[config.mk]
export PLATFORM = asap7
export DESIGN_NAME = scope_capture_buffer_flat
export DESIGN_NICKNAME = d
export VERILOG_FILES = /design/src/rtl/scope_capture_buffer_if.sv /design/src/rtl/scope_capture_buffer.sv /design/src/flat_wrapper.sv
export SDC_FILE = /design/constraint.sdc
export NUM_CORES = 2
export LEC_CHECK = 0
export ABC_AREA = 1
export BUFFER_PORTS_ARGS = -buffer_cell BUFx2_ASAP7_75t_R
export CORE_UTILIZATION = 65
export CORNER = TC
export CTS_BUF_LIST = BUFx4_ASAP7_75t_R BUFx8_ASAP7_75t_R
export DETAILED_ROUTE_END_ITERATION = 8
export PLACE_DENSITY = 0.84
export SYNTH_ARGS = -nofsm -noshare
export SYNTH_HDL_FRONTEND = slang
export SYNTH_SLANG_ARGS = --single-unit
[constraint.sdc]
# times in ps, capacitances in fF
create_clock -name clk -period 711 [get_ports clk]
set_input_delay 71.1 -clock clk [delete_from_list [all_inputs] [get_ports clk]]
set_output_delay 71.1 -clock clk [all_outputs]
set_load 3 [all_outputs]
[src/rtl/scope_capture_buffer_if.sv]
// Byte stream from the capture buffer to the UART transmitter.
// A byte transfers on a cycle where tx_valid and tx_ready are both high; once
// tx_valid rises, tx_data and tx_valid hold until that transfer happens.
interface scope_capture_buffer_if #(
  parameter int DATA_W = 8
);
  logic [DATA_W-1:0] tx_data;
  logic              tx_valid;
  logic              tx_ready;

  modport master (output tx_data, output tx_valid, input tx_ready);
  modport slave  (input tx_data, input tx_valid, output tx_ready);
endinterface

[src/rtl/scope_capture_buffer.sv]
// Armed circular sample capture with level-crossing trigger; after the post-trigger
// window fills, streams header + DEPTH samples in time order to the UART.
module scope_capture_buffer #(
  parameter int               DATA_W  = 8,
  parameter int               DEPTH   = 256,
  parameter int               ADDR_W  = 8,
  parameter int               PRETRIG = 32,
  parameter logic [DATA_W-1:0] HEADER = 8'hA5
) (
  input  logic                clk,
  input  logic                rst_n,
  input  logic [DATA_W-1:0]   sample_in,
  input  logic                sample_valid,
  input  logic                arm,
  input  logic [DATA_W-1:0]   trig_level,
  input  logic                trig_rising,
  input  logic                force_trig,
  scope_capture_buffer_if.master tx,
  output logic                busy,
  output logic                done,
  output logic [2:0]          dbg_state
);

  typedef enum logic [2:0] {
    S_IDLE = 3'd0,
    S_PRE  = 3'd1,
    S_WAIT = 3'd2,
    S_POST = 3'd3,
    S_DUMP = 3'd4
  } state_t;

  localparam logic [ADDR_W-1:0] PRE_LAST  = ADDR_W'(PRETRIG - 1);
  localparam logic [ADDR_W-1:0] PRE_OFS   = ADDR_W'(PRETRIG);
  localparam logic [ADDR_W:0]   POST_LAST = (ADDR_W+1)'(DEPTH - PRETRIG);
  localparam logic [ADDR_W:0]   LAST_BYTE = (ADDR_W+1)'(DEPTH);

  state_t              state_q, state_d;
  logic [ADDR_W-1:0]   wr_ptr_q, wr_ptr_d;
  logic [ADDR_W-1:0]   rd_ptr_q, rd_ptr_d;
  logic [ADDR_W-1:0]   pre_cnt_q, pre_cnt_d;
  logic [ADDR_W:0]     post_cnt_q, post_cnt_d;
  logic [ADDR_W:0]     byte_cnt_q, byte_cnt_d;
  logic [DATA_W-1:0]   prev_q, prev_d;
  logic                prev_ok_q, prev_ok_d;
  logic [DATA_W-1:0]   level_q, level_d;
  logic                rising_q, rising_d;
  logic                force_q, force_d;
  logic [DATA_W-1:0]   tx_data_q, tx_data_d;
  logic                tx_valid_q, tx_valid_d;
  logic                done_q, done_d;
  logic                rd_pend_q, rd_pend_d;
  logic                mem_we;
  logic                enter_dump;
  logic                hit;

  logic [DATA_W-1:0]   mem [DEPTH];
  logic [DATA_W-1:0]   rd_data_q;

  always_comb begin
    state_d    = state_q;
    wr_ptr_d   = wr_ptr_q;
    rd_ptr_d   = rd_ptr_q;
    pre_cnt_d  = pre_cnt_q;
    post_cnt_d = post_cnt_q;
    byte_cnt_d = byte_cnt_q;
    prev_d     = prev_q;
    prev_ok_d  = prev_ok_q;
    level_d    = level_q;
    rising_d   = rising_q;
    force_d    = force_q;
    tx_data_d  = tx_data_q;
    tx_valid_d = tx_valid_q;
    done_d     = 1'b0;
    rd_pend_d  = 1'b0;
    mem_we     = 1'b0;
    enter_dump = 1'b0;
    hit        = 1'b0;

    case (state_q)
      S_IDLE: begin
        if (arm) begin
          state_d    = S_PRE;
          level_d    = trig_level;
          rising_d   = trig_rising;
          wr_ptr_d   = '0;
          pre_cnt_d  = '0;
          post_cnt_d = '0;
          prev_ok_d  = 1'b0;
          force_d    = 1'b0;
        end
      end
      S_PRE: begin
        if (sample_valid) begin
          mem_we    = 1'b1;
          pre_cnt_d = pre_cnt_q + 1'b1;
          if (pre_cnt_q == PRE_LAST) state_d = S_WAIT;
        end
      end
      S_WAIT: begin
        if (force_trig) force_d = 1'b1;
        if (sample_valid) begin
          mem_we = 1'b1;
          if (rising_q) hit = (prev_q < level_q) && (sample_in >= level_q);
          else          hit = (prev_q > level_q) && (sample_in <= level_q);
          hit = prev_ok_q && (hit || force_trig || force_q);
          if (hit) begin
            force_d    = 1'b0;
            post_cnt_d = (ADDR_W+1)'(1);
            // Oldest kept sample sits PRETRIG slots behind the trigger write.
            rd_ptr_d   = wr_ptr_q - PRE_OFS;
            if (POST_LAST == (ADDR_W+1)'(1)) enter_dump = 1'b1;
            else                              state_d    = S_POST;
          end
        end
      end
      S_POST: begin
        if (sample_valid) begin
          mem_we     = 1'b1;
          post_cnt_d = post_cnt_q + 1'b1;
          if (post_cnt_d == POST_LAST) enter_dump = 1'b1;
        end
      end
      S_DUMP: begin
        // rd_data_q holds the byte fetched on the cycle of the last handshake.
        if (rd_pend_q) begin
          tx_data_d  = rd_data_q;
          tx_valid_d = 1'b1;
        end
        if (tx_valid_q && tx.tx_ready) begin
          tx_valid_d = 1'b0;
          if (byte_cnt_q == LAST_BYTE) begin
            done_d  = 1'b1;
            state_d = S_IDLE;
          end else begin
            byte_cnt_d = byte_cnt_q + 1'b1;
            rd_ptr_d   = rd_ptr_q + 1'b1;
            rd_pend_d  = 1'b1;
          end
        end
      end
      default: state_d = S_IDLE;
    endcase

    if (mem_we) begin
      wr_ptr_d  = wr_ptr_q + 1'b1;
      prev_d    = sample_in;
      prev_ok_d = 1'b1;
    end
    if (enter_dump) begin
      state_d    = S_DUMP;
      byte_cnt_d = '0;
      tx_data_d  = HEADER;
      tx_valid_d = 1'b1;
    end
  end

  always_ff @(posedge clk or negedge rst_n) begin
    if (!rst_n) begin
      state_q    <= S_IDLE;
      wr_ptr_q   <= '0;
      rd_ptr_q   <= '0;
      pre_cnt_q  <= '0;
      post_cnt_q <= '0;
      byte_cnt_q <= '0;
      prev_q     <= '0;
      prev_ok_q  <= 1'b0;
      level_q    <= '0;
      rising_q   <= 1'b0;
      force_q    <= 1'b0;
      tx_data_q  <= '0;
      tx_valid_q <= 1'b0;
      done_q     <= 1'b0;
      rd_pend_q  <= 1'b0;
    end else begin
      state_q    <= state_d;
      wr_ptr_q   <= wr_ptr_d;
      rd_ptr_q   <= rd_ptr_d;
      pre_cnt_q  <= pre_cnt_d;
      post_cnt_q <= post_cnt_d;
      byte_cnt_q <= byte_cnt_d;
      prev_q     <= prev_d;
      prev_ok_q  <= prev_ok_d;
      level_q    <= level_d;
      rising_q   <= rising_d;
      force_q    <= force_d;
      tx_data_q  <= tx_data_d;
      tx_valid_q <= tx_valid_d;
      done_q     <= done_d;
      rd_pend_q  <= rd_pend_d;
    end
  end

  always_ff @(posedge clk) begin
    if (mem_we) mem[wr_ptr_q] <= sample_in;
    rd_data_q <= mem[rd_ptr_q];
  end

  assign tx.tx_data  = tx_data_q;
  assign tx.tx_valid = tx_valid_q;
  assign busy        = (state_q != S_IDLE);
  assign done        = done_q;
  assign dbg_state   = state_q;

endmodule

[src/flat_wrapper.sv]
// flat-port wrapper written by rule: the top's interface ports become plain ports
module scope_capture_buffer_flat 
#(
  parameter int               DATA_W  = 8,
  parameter int               DEPTH   = 256,
  parameter int               ADDR_W  = 8,
  parameter int               PRETRIG = 32,
  parameter logic [DATA_W-1:0] HEADER = 8'hA5
)
  (clk, rst_n, sample_in, sample_valid, arm, trig_level, trig_rising, force_trig, busy, done, dbg_state, tx_tx_data, tx_tx_valid, tx_tx_ready);
  scope_capture_buffer_if #(.DATA_W(DATA_W)) tx_i ();
  input  logic clk;
  input  logic rst_n;
  input  logic [DATA_W-1:0] sample_in;
  input  logic sample_valid;
  input  logic arm;
  input  logic [DATA_W-1:0] trig_level;
  input  logic trig_rising;
  input  logic force_trig;
  output logic busy;
  output logic done;
  output logic [2:0] dbg_state;
  output wire logic [$bits(tx_i.tx_data)-1:0] tx_tx_data;
  output wire logic [$bits(tx_i.tx_valid)-1:0] tx_tx_valid;
  input wire logic [$bits(tx_i.tx_ready)-1:0] tx_tx_ready;
  assign tx_tx_data = tx_i.tx_data;
  assign tx_tx_valid = tx_i.tx_valid;
  assign tx_i.tx_ready = tx_tx_ready;
  scope_capture_buffer #(.DATA_W(DATA_W), .DEPTH(DEPTH), .ADDR_W(ADDR_W), .PRETRIG(PRETRIG), .HEADER(HEADER)) u_core (.clk(clk), .rst_n(rst_n), .sample_in(sample_in), .sample_valid(sample_valid), .arm(arm), .trig_level(trig_level), .trig_rising(trig_rising), .force_trig(force_trig), .tx(tx_i), .busy(busy), .done(done), .dbg_state(dbg_state));
endmodule
[asap7_excerpts/config.mk]
# From asap7/config.mk (excerpt)
# The design's config.mk overrides what is set with ?=.
export DONT_USE_CELLS          = *x1p*_ASAP7* *xp*_ASAP7*
export DONT_USE_CELLS          += SDF* ICG*
export MIN_ROUTING_LAYER       ?= M2
export MIN_CLK_ROUTING_LAYER   ?= M4
export MAX_ROUTING_LAYER       ?= M7
[asap7_excerpts/tech.lef]
# From asap7/lef/asap7_tech_1x_201209.lef (excerpt)
LAYER M2
  TYPE ROUTING ;
  DIRECTION HORIZONTAL ;
  WIDTH 0.018 ;
  PITCH 0.045 0.036 ;
END M2
LAYER M3
  TYPE ROUTING ;
  DIRECTION VERTICAL ;
  PITCH 0.036 ;
  WIDTH 0.018 ;
END M3
LAYER M4
  TYPE ROUTING ;
  DIRECTION HORIZONTAL ;
  PITCH 0.048 ;
  WIDTH 0.024 ;
END M4
LAYER M5
  TYPE ROUTING ;
  DIRECTION VERTICAL ;
  PITCH 0.048 ;
  WIDTH 0.024 ;
END M5
LAYER M6
  TYPE ROUTING ;
  DIRECTION HORIZONTAL ;
  PITCH 0.064 ;
  WIDTH 0.032 ;
END M6
LAYER M7
  TYPE ROUTING ;
  DIRECTION VERTICAL ;
  PITCH 0.064 ;
  WIDTH 0.032 ;
  TYPE ROUTING ;
  DIRECTION VERTICAL ;
END M7
# From asap7/lef/asap7sc7p5t_28_R_1x_220121a.lef (excerpt)
SITE asap7sc7p5t
  CLASS CORE ;
  SIZE 0.054 BY 0.270 ;
END asap7sc7p5t
[asap7_excerpts/setRC.tcl]
# From asap7/setRC.tcl (excerpt)
# kohm/um and fF/um, for estimates until the routed wires are extracted.
set_layer_rc -layer M2 -resistance 4.62311E-02 -capacitance 1.84542E-01
set_layer_rc -layer M3 -resistance 3.63251E-02 -capacitance 1.53955E-01
set_layer_rc -layer M4 -resistance 2.03083E-02 -capacitance 1.89434E-01
set_layer_rc -layer M5 -resistance 1.93005E-02 -capacitance 1.71593E-01
set_layer_rc -layer M6 -resistance 1.18619E-02 -capacitance 1.76146E-01
set_layer_rc -layer M7 -resistance 1.25311E-02 -capacitance 1.47030E-01
set_wire_rc -signal -resistance 3.23151E-02 -capacitance 1.73323E-01
set_wire_rc -clock -resistance 5.13971E-02 -capacitance 1.44549E-01
[asap7_excerpts/cells.lib]
/* Excerpt of the cell library that the flow read, with its values unchanged. Cells: for some kinds
   of gate, the type with the most instances after synthesis. It also covers part of the worst setup
   path after layout. Some of that path's arcs have their delay table, with only the index points
   near the path's slews and loads. The other tables are samples, cut to their first index points.
   All files have the units and conditions of the first. Other cells, attributes and tables are
   omitted. */
/* asap7/lib/NLDM/asap7sc7p5t_AO_RVT_TT_nldm_211120.lib.gz */
library (asap7sc7p5t_AO_RVT_TT_nldm_211120) {
  delay_model : table_lookup;
  capacitive_load_unit (1,ff);
  leakage_power_unit : "1pW";
  time_unit : "1ps";
  voltage_unit : "1V";
  nom_temperature : 25;
  nom_voltage : 0.7;
  operating_conditions (PVT_0P7V_25C) {
    process : 1;
    temperature : 25;
    voltage : 0.7;
  }
  lu_table_template (delay_template_7x7_x1) {
    variable_1 : input_net_transition;
    variable_2 : total_output_net_capacitance;
  }
  cell (AO21x1_ASAP7_75t_R) {
    area : 0.08748;
    leakage_power () {
      value : 121.333;
    }
    pin (Y) {
      direction : output;
      function : "(A1 * A2) + (B)";
      max_capacitance : 46.08;
      timing () {
        related_pin : "A2";
        timing_sense : positive_unate;
        timing_type : combinational;
        cell_rise (delay_template_7x7_x1) {
          index_1 ("20, 40, 80");
          index_2 ("0.72, 1.44");
          values ( \
            "21.2231, 24.5057", \
            "25.2341, 28.6033", \
            "30.7877, 34.2057" \
          );
        }
      }
    }
    pin (A1) {
      direction : input;
      capacitance : 0.556025;
    }
    pin (A2) {
      direction : input;
      capacitance : 0.57002;
    }
    pin (B) {
      direction : input;
      capacitance : 0.570737;
    }
  }
}
/* asap7/lib/NLDM/asap7sc7p5t_INVBUF_RVT_TT_nldm_220122.lib.gz */
library (asap7sc7p5t_INVBUF_RVT_TT_nldm_211120) {
  lu_table_template (delay_template_7x7_x1) {
    variable_1 : input_net_transition;
    variable_2 : total_output_net_capacitance;
  }
  cell (BUFx24_ASAP7_75t_R) {
    area : 0.4374;
    pin (Y) {
      direction : output;
      function : "A";
      max_capacitance : 1474.56;
      timing () {
        related_pin : "A";
        timing_sense : positive_unate;
        timing_type : combinational;
        cell_fall (delay_template_7x7_x1) {
          index_1 ("5, 10, 20, 40, 80, 160, 320");
          index_2 ("23.04, 46.08, 92.16, 184.32");
          values ( \
            "27.6257, 32.8015, 41.7679, 58.3218", \
            "29.5122, 34.6494, 43.577, 60.1877", \
            "33.0749, 38.2496, 47.2274, 63.7772", \
            "40.3835, 45.5676, 54.557, 71.0501", \
            "51.9473, 57.3235, 66.4244, 83.1014", \
            "68.1914, 73.9716, 83.4696, 100.399", \
            "90.1594, 96.4879, 106.558, 124.016" \
          );
        }
      }
    }
    pin (A) {
      direction : input;
      capacitance : 2.35026;
    }
  }
  cell (INVx1_ASAP7_75t_R) {
    area : 0.04374;
    leakage_power () {
      value : 51.1588;
    }
    pin (Y) {
      direction : output;
      function : "!A";
      max_capacitance : 46.08;
    }
    pin (A) {
      direction : input;
      capacitance : 0.619928;
    }
  }
}
/* asap7/lib/NLDM/asap7sc7p5t_OA_RVT_TT_nldm_211120.lib.gz */
library (asap7sc7p5t_OA_RVT_TT_nldm_211120) {
  lu_table_template (delay_template_7x7_x1) {
    variable_1 : input_net_transition;
    variable_2 : total_output_net_capacitance;
  }
  cell (OAI21x1_ASAP7_75t_R) {
    area : 0.11664;
    pin (Y) {
      direction : output;
      function : "(!A1 * !A2) + (!B)";
      max_capacitance : 46.08;
      timing () {
        related_pin : "A1";
        timing_sense : negative_unate;
        timing_type : combinational;
        cell_rise (delay_template_7x7_x1) {
          index_1 ("40, 80");
          index_2 ("1.44, 2.88, 5.76, 11.52");
          values ( \
            "23.4895, 30.292, 41.7025, 63.7443", \
            "30.8957, 39.9554, 54.438, 77.4349" \
          );
        }
      }
    }
    pin (A1) {
      direction : input;
      capacitance : 1.1124;
    }
    pin (A2) {
      direction : input;
      capacitance : 0.952497;
    }
    pin (B) {
      direction : input;
      capacitance : 1.25069;
    }
  }
}
/* asap7/lib/NLDM/asap7sc7p5t_SEQ_RVT_TT_nldm_220123.lib */
library (asap7sc7p5t_SEQ_RVT_TT_nldm_220123) {
  lu_table_template (delay_template_7x7) {
    variable_1 : input_net_transition;
    variable_2 : total_output_net_capacitance;
  }
  power_lut_template (passive_power_template_7x1) {
    variable_1 : input_transition_time;
  }
  cell (DFFASRHQNx1_ASAP7_75t_R) {
    area : 0.37908;
    pin (QN) {
      direction : output;
      function : "IQN";
      max_capacitance : 46.08;
      timing () {
        related_pin : "CLK";
        timing_sense : non_unate;
        timing_type : rising_edge;
        cell_fall (delay_template_7x7) {
          index_1 ("10, 20, 40");
          index_2 ("11.52, 23.04, 46.08");
          values ( \
            "103.994, 142.767, 217.848", \
            "107.359, 146.133, 221.215", \
            "113.046, 151.79, 226.828" \
          );
        }
      }
    }
    pin (CLK) {
      direction : input;
      capacitance : 0.462899;
    }
    pin (D) {
      direction : input;
      capacitance : 0.561679;
    }
    pin (RESETN) {
      direction : input;
      capacitance : 0.73979;
    }
    pin (SETN) {
      direction : input;
      capacitance : 1.07945;
    }
    ff (IQN,IQNN) {
      clear : "!SETN";
      clocked_on : "CLK";
      next_state : "!D";
      preset : "!RESETN";
    }
  }
  cell (DFFHQNx1_ASAP7_75t_R) {
    area : 0.2916;
    leakage_power () {
      value : 229.737;
    }
    pin (QN) {
      direction : output;
      function : "IQN";
      max_capacitance : 46.08;
    }
    pin (CLK) {
      direction : input;
      capacitance : 0.474736;
      internal_power () {
        when : "(!D * !QN)";
        fall_power (passive_power_template_7x1) {
          index_1 ("5, 10");
          values ( \
            "0.573837, 0.570405" \
          );
        }
      }
    }
    pin (D) {
      direction : input;
      capacitance : 0.558822;
    }
    ff (IQN,IQNN) {
      clocked_on : "CLK";
      next_state : "!D";
    }
  }
}
/* asap7/lib/NLDM/asap7sc7p5t_SIMPLE_RVT_TT_nldm_211120.lib.gz */
library (asap7sc7p5t_SIMPLE_RVT_TT_nldm_211120) {
  lu_table_template (delay_template_7x7_x1) {
    variable_1 : input_net_transition;
    variable_2 : total_output_net_capacitance;
  }
  cell (NAND2x1_ASAP7_75t_R) {
    area : 0.08748;
    pin (Y) {
      direction : output;
      function : "(!A) + (!B)";
      max_capacitance : 46.08;
      timing () {
        related_pin : "B";
        timing_sense : negative_unate;
        timing_type : combinational;
        cell_fall (delay_template_7x7_x1) {
          index_1 ("40, 80");
          index_2 ("0.72, 1.44");
          values ( \
            "12.9037, 16.8992", \
            "15.9811, 21.3879" \
          );
        }
      }
    }
    pin (A) {
      direction : input;
      capacitance : 0.990183;
    }
    pin (B) {
      direction : input;
      capacitance : 0.990331;
    }
  }
  cell (NOR2x1_ASAP7_75t_R) {
    area : 0.08748;
    leakage_power () {
      value : 82.0628;
    }
    pin (Y) {
      direction : output;
      function : "(!A * !B)";
      max_capacitance : 46.08;
    }
    pin (A) {
      direction : input;
      capacitance : 1.00136;
    }
    pin (B) {
      direction : input;
      capacitance : 1.01718;
    }
  }
}
### Cells and area after synthesis, for the excerpt's cell types

Instances and area:

| cell | number | area of all instances (µm²) |
|---|---|---|
| AO21x1 | 2494 | 218.175 |
| DFFHQNx1 | 2056 | 599.530 |
| NOR2x1 | 1800 | 157.464 |
| INVx1 | 1800 | 78.732 |
| NAND2x1 | 1389 | 121.510 |
| OAI21x1 | 714 | 83.281 |
| DFFASRHQNx1 | 75 | 28.431 |
| other types (34) | 2827 | 296.747 |
| total | 13155 | 1583.869 |

### Cell delays on the worst setup path of the routed design

Loads are pin plus wire capacitance. Wire resistance can move a delay away from a plain table lookup.

| launch | value |
|---|---|
| kind | register to register |
| launch clock arrival | 122.7 ps |

Arc by arc:

| cell | arc | transitions | input wire delay (ps) | input slew (ps) | fanout | load capacitance (fF) | cell delay (ps) |
|---|---|---|---|---|---|---|---|
| DFFASRHQNx1 | CLK to QN | rise to fall | 0.0 | 15.4 | 8 | 12.64 | 108.9 |
| BUFx6f | A to Y | fall to fall | 0.7 | 104.2 | 5 | 8.32 | 43.1 |
| BUFx24 | A to Y | fall to fall | 1.2 | 18.6 | 1 | 2.51 | 28.0 |
| BUFx24 | A to Y | fall to fall | 0.2 | 9.3 | 95 | 100.53 | 27.2 |
| BUFx24 | A to Y | fall to fall | 29.7 | 110.0 | 99 | 108.58 | 58.5 |
| NAND2x1 | A to Y | fall to rise | 67.3 | 215.2 | 1 | 0.69 | 46.0 |
| AO21x1 | A2 to Y | rise to rise | 0.1 | 45.5 | 1 | 1.34 | 28.8 |
| AOI21x1 | A1 to Y | rise to fall | 0.1 | 18.1 | 1 | 1.22 | 13.5 |
| OAI21x1 | A1 to Y | fall to rise | 0.1 | 43.5 | 1 | 1.75 | 25.6 |
| AOI21x1 | A2 to Y | rise to fall | 0.3 | 47.6 | 1 | 3.04 | 23.2 |
| OAI21x1 | A1 to Y | fall to rise | 0.8 | 48.4 | 1 | 2.36 | 29.5 |
| AOI21x1 | A1 to Y | rise to fall | 0.7 | 50.6 | 1 | 1.19 | 19.6 |
| OAI21x1 | A1 to Y | fall to rise | 0.1 | 51.1 | 1 | 4.20 | 38.0 |
| NAND2x1 | B to Y | rise to fall | 1.9 | 60.8 | 1 | 0.60 | 13.7 |

| end of the path | value |
|---|---|
| arrival | 729.6 ps |
| data required time | 823.7 ps |
| path slack | 94.2 ps |

==> flow_summary.yaml <==
route:
  viasPerCell: 8.11
  wl_per_cell_um: 2.66
  drtIter0Drc: 2093
  antenna_left: 0
  drt_wl_total_mm: 35.6
  num_vias: 109000
  dr.pass1.iters: 4
  route.detailed.drc: 0
sta:
  skew_ps: 13.5
  worstMarginPinSlew_ps: 505
  rsz0062_at_grt: "no"
  max_freq_mhz: 1620
  fin_setup_tns_ps: 0
  finalHoldViolations: 0
  drv_slew: 194
  period_share: 0.868
  post-route-min-period_ps: 617
  setup_viol: 0
  relSlewSlack: -0.579
logic_synthesis:
  synth-simple-area-share: 0.198
  yosys_warnings: 1
  syn_avg_cell_area_um2: 0.120
  synth_area_um2: 1580
  synthAdderAreaFrac: 0
  synth_comb_area_leader: "compound AO/OA/AOI/OAI gates"
  synthCells: 13200
  yosysUniqueCellTypes: 41
  ys_ff_latch: 2131
  ys_seq_area_frac: 0.396
  synth_compound_area_frac: 0.296
  synth_xor_area_frac: 0.00253
clocking:
  cts_root_buf: "BUFx8"
  clk_pin_slew_worst_paths_ps: 17
  clock_sinks: 2131
  clockBufferDepth: 3
  postCtsSetupRepairBufs: 0
  htreeDepth: 4
  clk_latency_ps: 127
  cts_tree: "done"
  post_cts_resized: 0
  cts_buffers: 239
cells_and_area:
  fin_cells: 13400
  layout-drive-gt1-share: 0.131
  nets: 12800
  fillers: 11700
  syn_to_final_growth_pct: 1.65
  antennaDiodeCount: 0
die:
  rows: 182
  io_pins: 37
  die-area_um2: 2640
  coreArea_um2: 2420
  initial_utilization: 0.654
  fp.dieH_um: 51.4
  chipWidth_um: 51.4
power:
  p_int_mw: 6.83
  ir_drop_v: 0.00855
  swShare: 0.366
  pwr-share-seq: 0.369
  cellPowerDensity_nw_per_um2: 6690
  p_leak_nw: 1530
  p_clk_frac: 0.279
  switchingPower_mw: 3.94
  comb_power_share: 0.352
worst_hold_path:
  min_path_type: "in2async"
setup_path:
  worstSetupPathType: "reg2reg"
  crit_chain: "BUFx6f -> BUFx24 -> BUFx24 -> BUFx24 -> NAND2x1 -> AO21x1 -> AOI21x1 -> OAI21x1 -> AOI21x1 -> OAI21x1 -> AOI21x1 -> OAI21x1 -> NAND2x1"
  cp-start-kind: "flop"
  required_ps: 824
  crit_slowest_cell: "DFFASRHQNx1"
  crit_family: "compound AO/OA/AOI/OAI gates"
  cp-end-kind: "flop"
  critPathMaxFanout: 99
  worstPathArrival_ps: 730
  path_buf_inv: 4
  slowest_delay_ps: 109
outcome:
  status: "finished with violations"
  failed_checks: "max-slew violations"
place:
  place.detailed.hpwl_mm: 22.1
  place_congestion: 0.594
  place_inst: 12900
  numPortBuffers: 36
grt:
  grt.total_usage: 0.158
  gr-total-overflow: 0
  grt_first_pass_wirelength_mm: 53.8
  grt_max_degree: 194
  first_global_vias: 98400
run:
  drv_cap: 0
==> tightest hold or removal path, stage by stage <==
cell	delay, ps
BUFx2	13
BUFx2	15
BUFx3	89
==> layer usage <==
metal | global-route usage | part of all wire | vias up | wire length, um
M5 | 0.0249 | 0.021 | 18 | 758
M1 | - | - | 40800 | -
M2 | 0.366 | 0.33 | 59000 | 11700
M3 | 0.334 | 0.50 | 8002 | 17700
M6 | 0 | 0.00025 | 4 | 9
M4 | 0.0443 | 0.15 | 684 | 5470
M7 | 0 | 0.000084 | - | 3
==> area by class of cell <==
type                       count  area, um^2  area share
sequential                  2131         628       0.390
clock inverter                36        5.41     0.00336
tap                          456        13.3     0.00826
timing repair buffer         290        30.7      0.0191
tie                           75        3.28     0.00204
clock buffer                 392        63.0      0.0391
multi-input combinational   8206         787       0.489
inverter                    1805        79.7      0.0495
==> cell families (layout without fill, tap and decap cells) <==
group | count (synthesis) | in the layout
DFF | 2131 | 2131
xor gates and xnor gates | 25 | 25
buffers and inverters | 2817 | 2523
other | 1 | 75
AOI/OAI and AO/OA | 4717 | 4717
and+or+nand+nor | 3464 | 3464
==> final timing paths <==
path / start / endpoint / slack (ps) / cells after the start
setup / recovery: u_core.rd_ptr_q[0] / u_core.rd_data_q[1] / 94 / 13
setup reg to reg: u_core.rd_ptr_q[0] / u_core.rd_data_q[1] / 94 / 13
hold / removal: rst_n / u_core.byte_cnt_q[7] / 18 / 3
hold reg to reg: u_core.pre_cnt_q[4] / u_core.pre_cnt_q[4] / 61 / 1
max in group asynchronous: rst_n / u_core.wr_ptr_q[3] / 625 / 3
min in group clk: sample_in[2] / u_core.mem[0][2] / 18 / 3
==> cell usage after synthesis <==
master,n,share of area
AND2x2,21,0.0012
AND2x4,2,0.00018
AND3x1,61,0.0034
AND3x2,1,0.000064
AND3x4,3,0.00039
AND4x1,4,0.00026
AO21x1,2494,0.14
AO21x2,50,0.0032
AO221x1,4,0.00037
AO22x1,5,0.00041
AO32x1,5,0.00037
AOI211x1,3,0.00033
AOI21x1,694,0.051
AOI22x1,59,0.0054
BUFx12f,12,0.0020
BUFx2,644,0.030
BUFx3,159,0.0088
BUFx4,26,0.0017
BUFx4f,29,0.0021
BUFx5,23,0.0017
BUFx6f,119,0.011
DFFASRHQNx1,75,0.018
DFFHQNx1,2056,0.38
INVx1,1800,0.050
INVx2,3,0.00011
INVx3,1,0.000046
INVx5,1,0.000064
NAND2x1,1389,0.077
NAND2x2,168,0.015
NAND3x1,4,0.00041
NOR2x1,1800,0.099
NOR2x2,1,0.000092
NOR3x1,2,0.00020
OA211x2,2,0.00015
OA21x2,687,0.044
OAI21x1,714,0.053
OR3x1,6,0.00033
OR4x1,2,0.00013
TIEHIx1,1,0.000028
XNOR2x2,7,0.00071
XOR2x2,18,0.0018
==> power groups by stage <==
stage / clock (mW) / combinational [mW] / sequential [mW]
4_1_cts: 2.99 / 3.71 / 3.98
2_1_floorplan: 0 / 3.28 / 4.03
6_report: 3.00 / 3.79 / 3.98
3_3_place_gp: 0 / 3.67 / 4.09
5_1_grt: 3.11 / 3.90 / 3.98
3_5_place_dp: 0 / 3.69 / 4.09
==> per-stage QoR <==
stage	hold WS, ps	area [um^2]	setup slack [ps]	utilization	power, mW
6_report	17.7	1610	94.2	0.665	10.8
2_1_floorplan	49.9	1590	341	-	7.31
4_1_cts	0.396	1610	155	0.664	10.7
5_1_grt	6.75	1610	73.8	0.665	11.0
3_3_place_gp	57.5	1540	172	0.634	7.76
3_5_place_dp	61.0	1540	166	0.634	7.78
==> timing repair <==
action / in CTS / in global routing
hold endpoints to repair: 105 / 0
hold buffers: 59 / 0
setup endpoints to repair: 0 / 0
==> cell usage in the layout (no fill, tap or decap), types with 7 or more instances in the layout <==
cell,count
INVx3,7
INVx2,18
AND3x1,61
AO21x2,50
BUFx6f,60
AO21x1,2494
TIEHIx1,75
AND2x2,21
BUFx10,19
INVx4,13
AOI22x1,59
DFFASRHQNx1,75
OAI21x1,714
OA21x2,687
NAND2x2,168
AOI21x1,694
BUFx3,113
NOR2x1,1800
XNOR2x2,7
NAND2x1,1389
BUFx2,95
BUFx4,77
DFFHQNx1,2056
XOR2x2,18
INVx1,1788
BUFx8,315
==> state kept, by name (all words and copies together) (netlist names), 3 cells and up <==
signal             count
u_core.byte_cnt_q      9
u_core.tx.tx_data      8
u_core.rd_ptr_q        8
u_core.dbg_state       3
u_core.prev_q          8
u_core.level_q         8
u_core.post_cnt_q      9
u_core.mem          2048
u_core.wr_ptr_q        8
u_core.rd_data_q       8
u_core.pre_cnt_q       8
No activity file was read; power rests on OpenSTA's default activity.
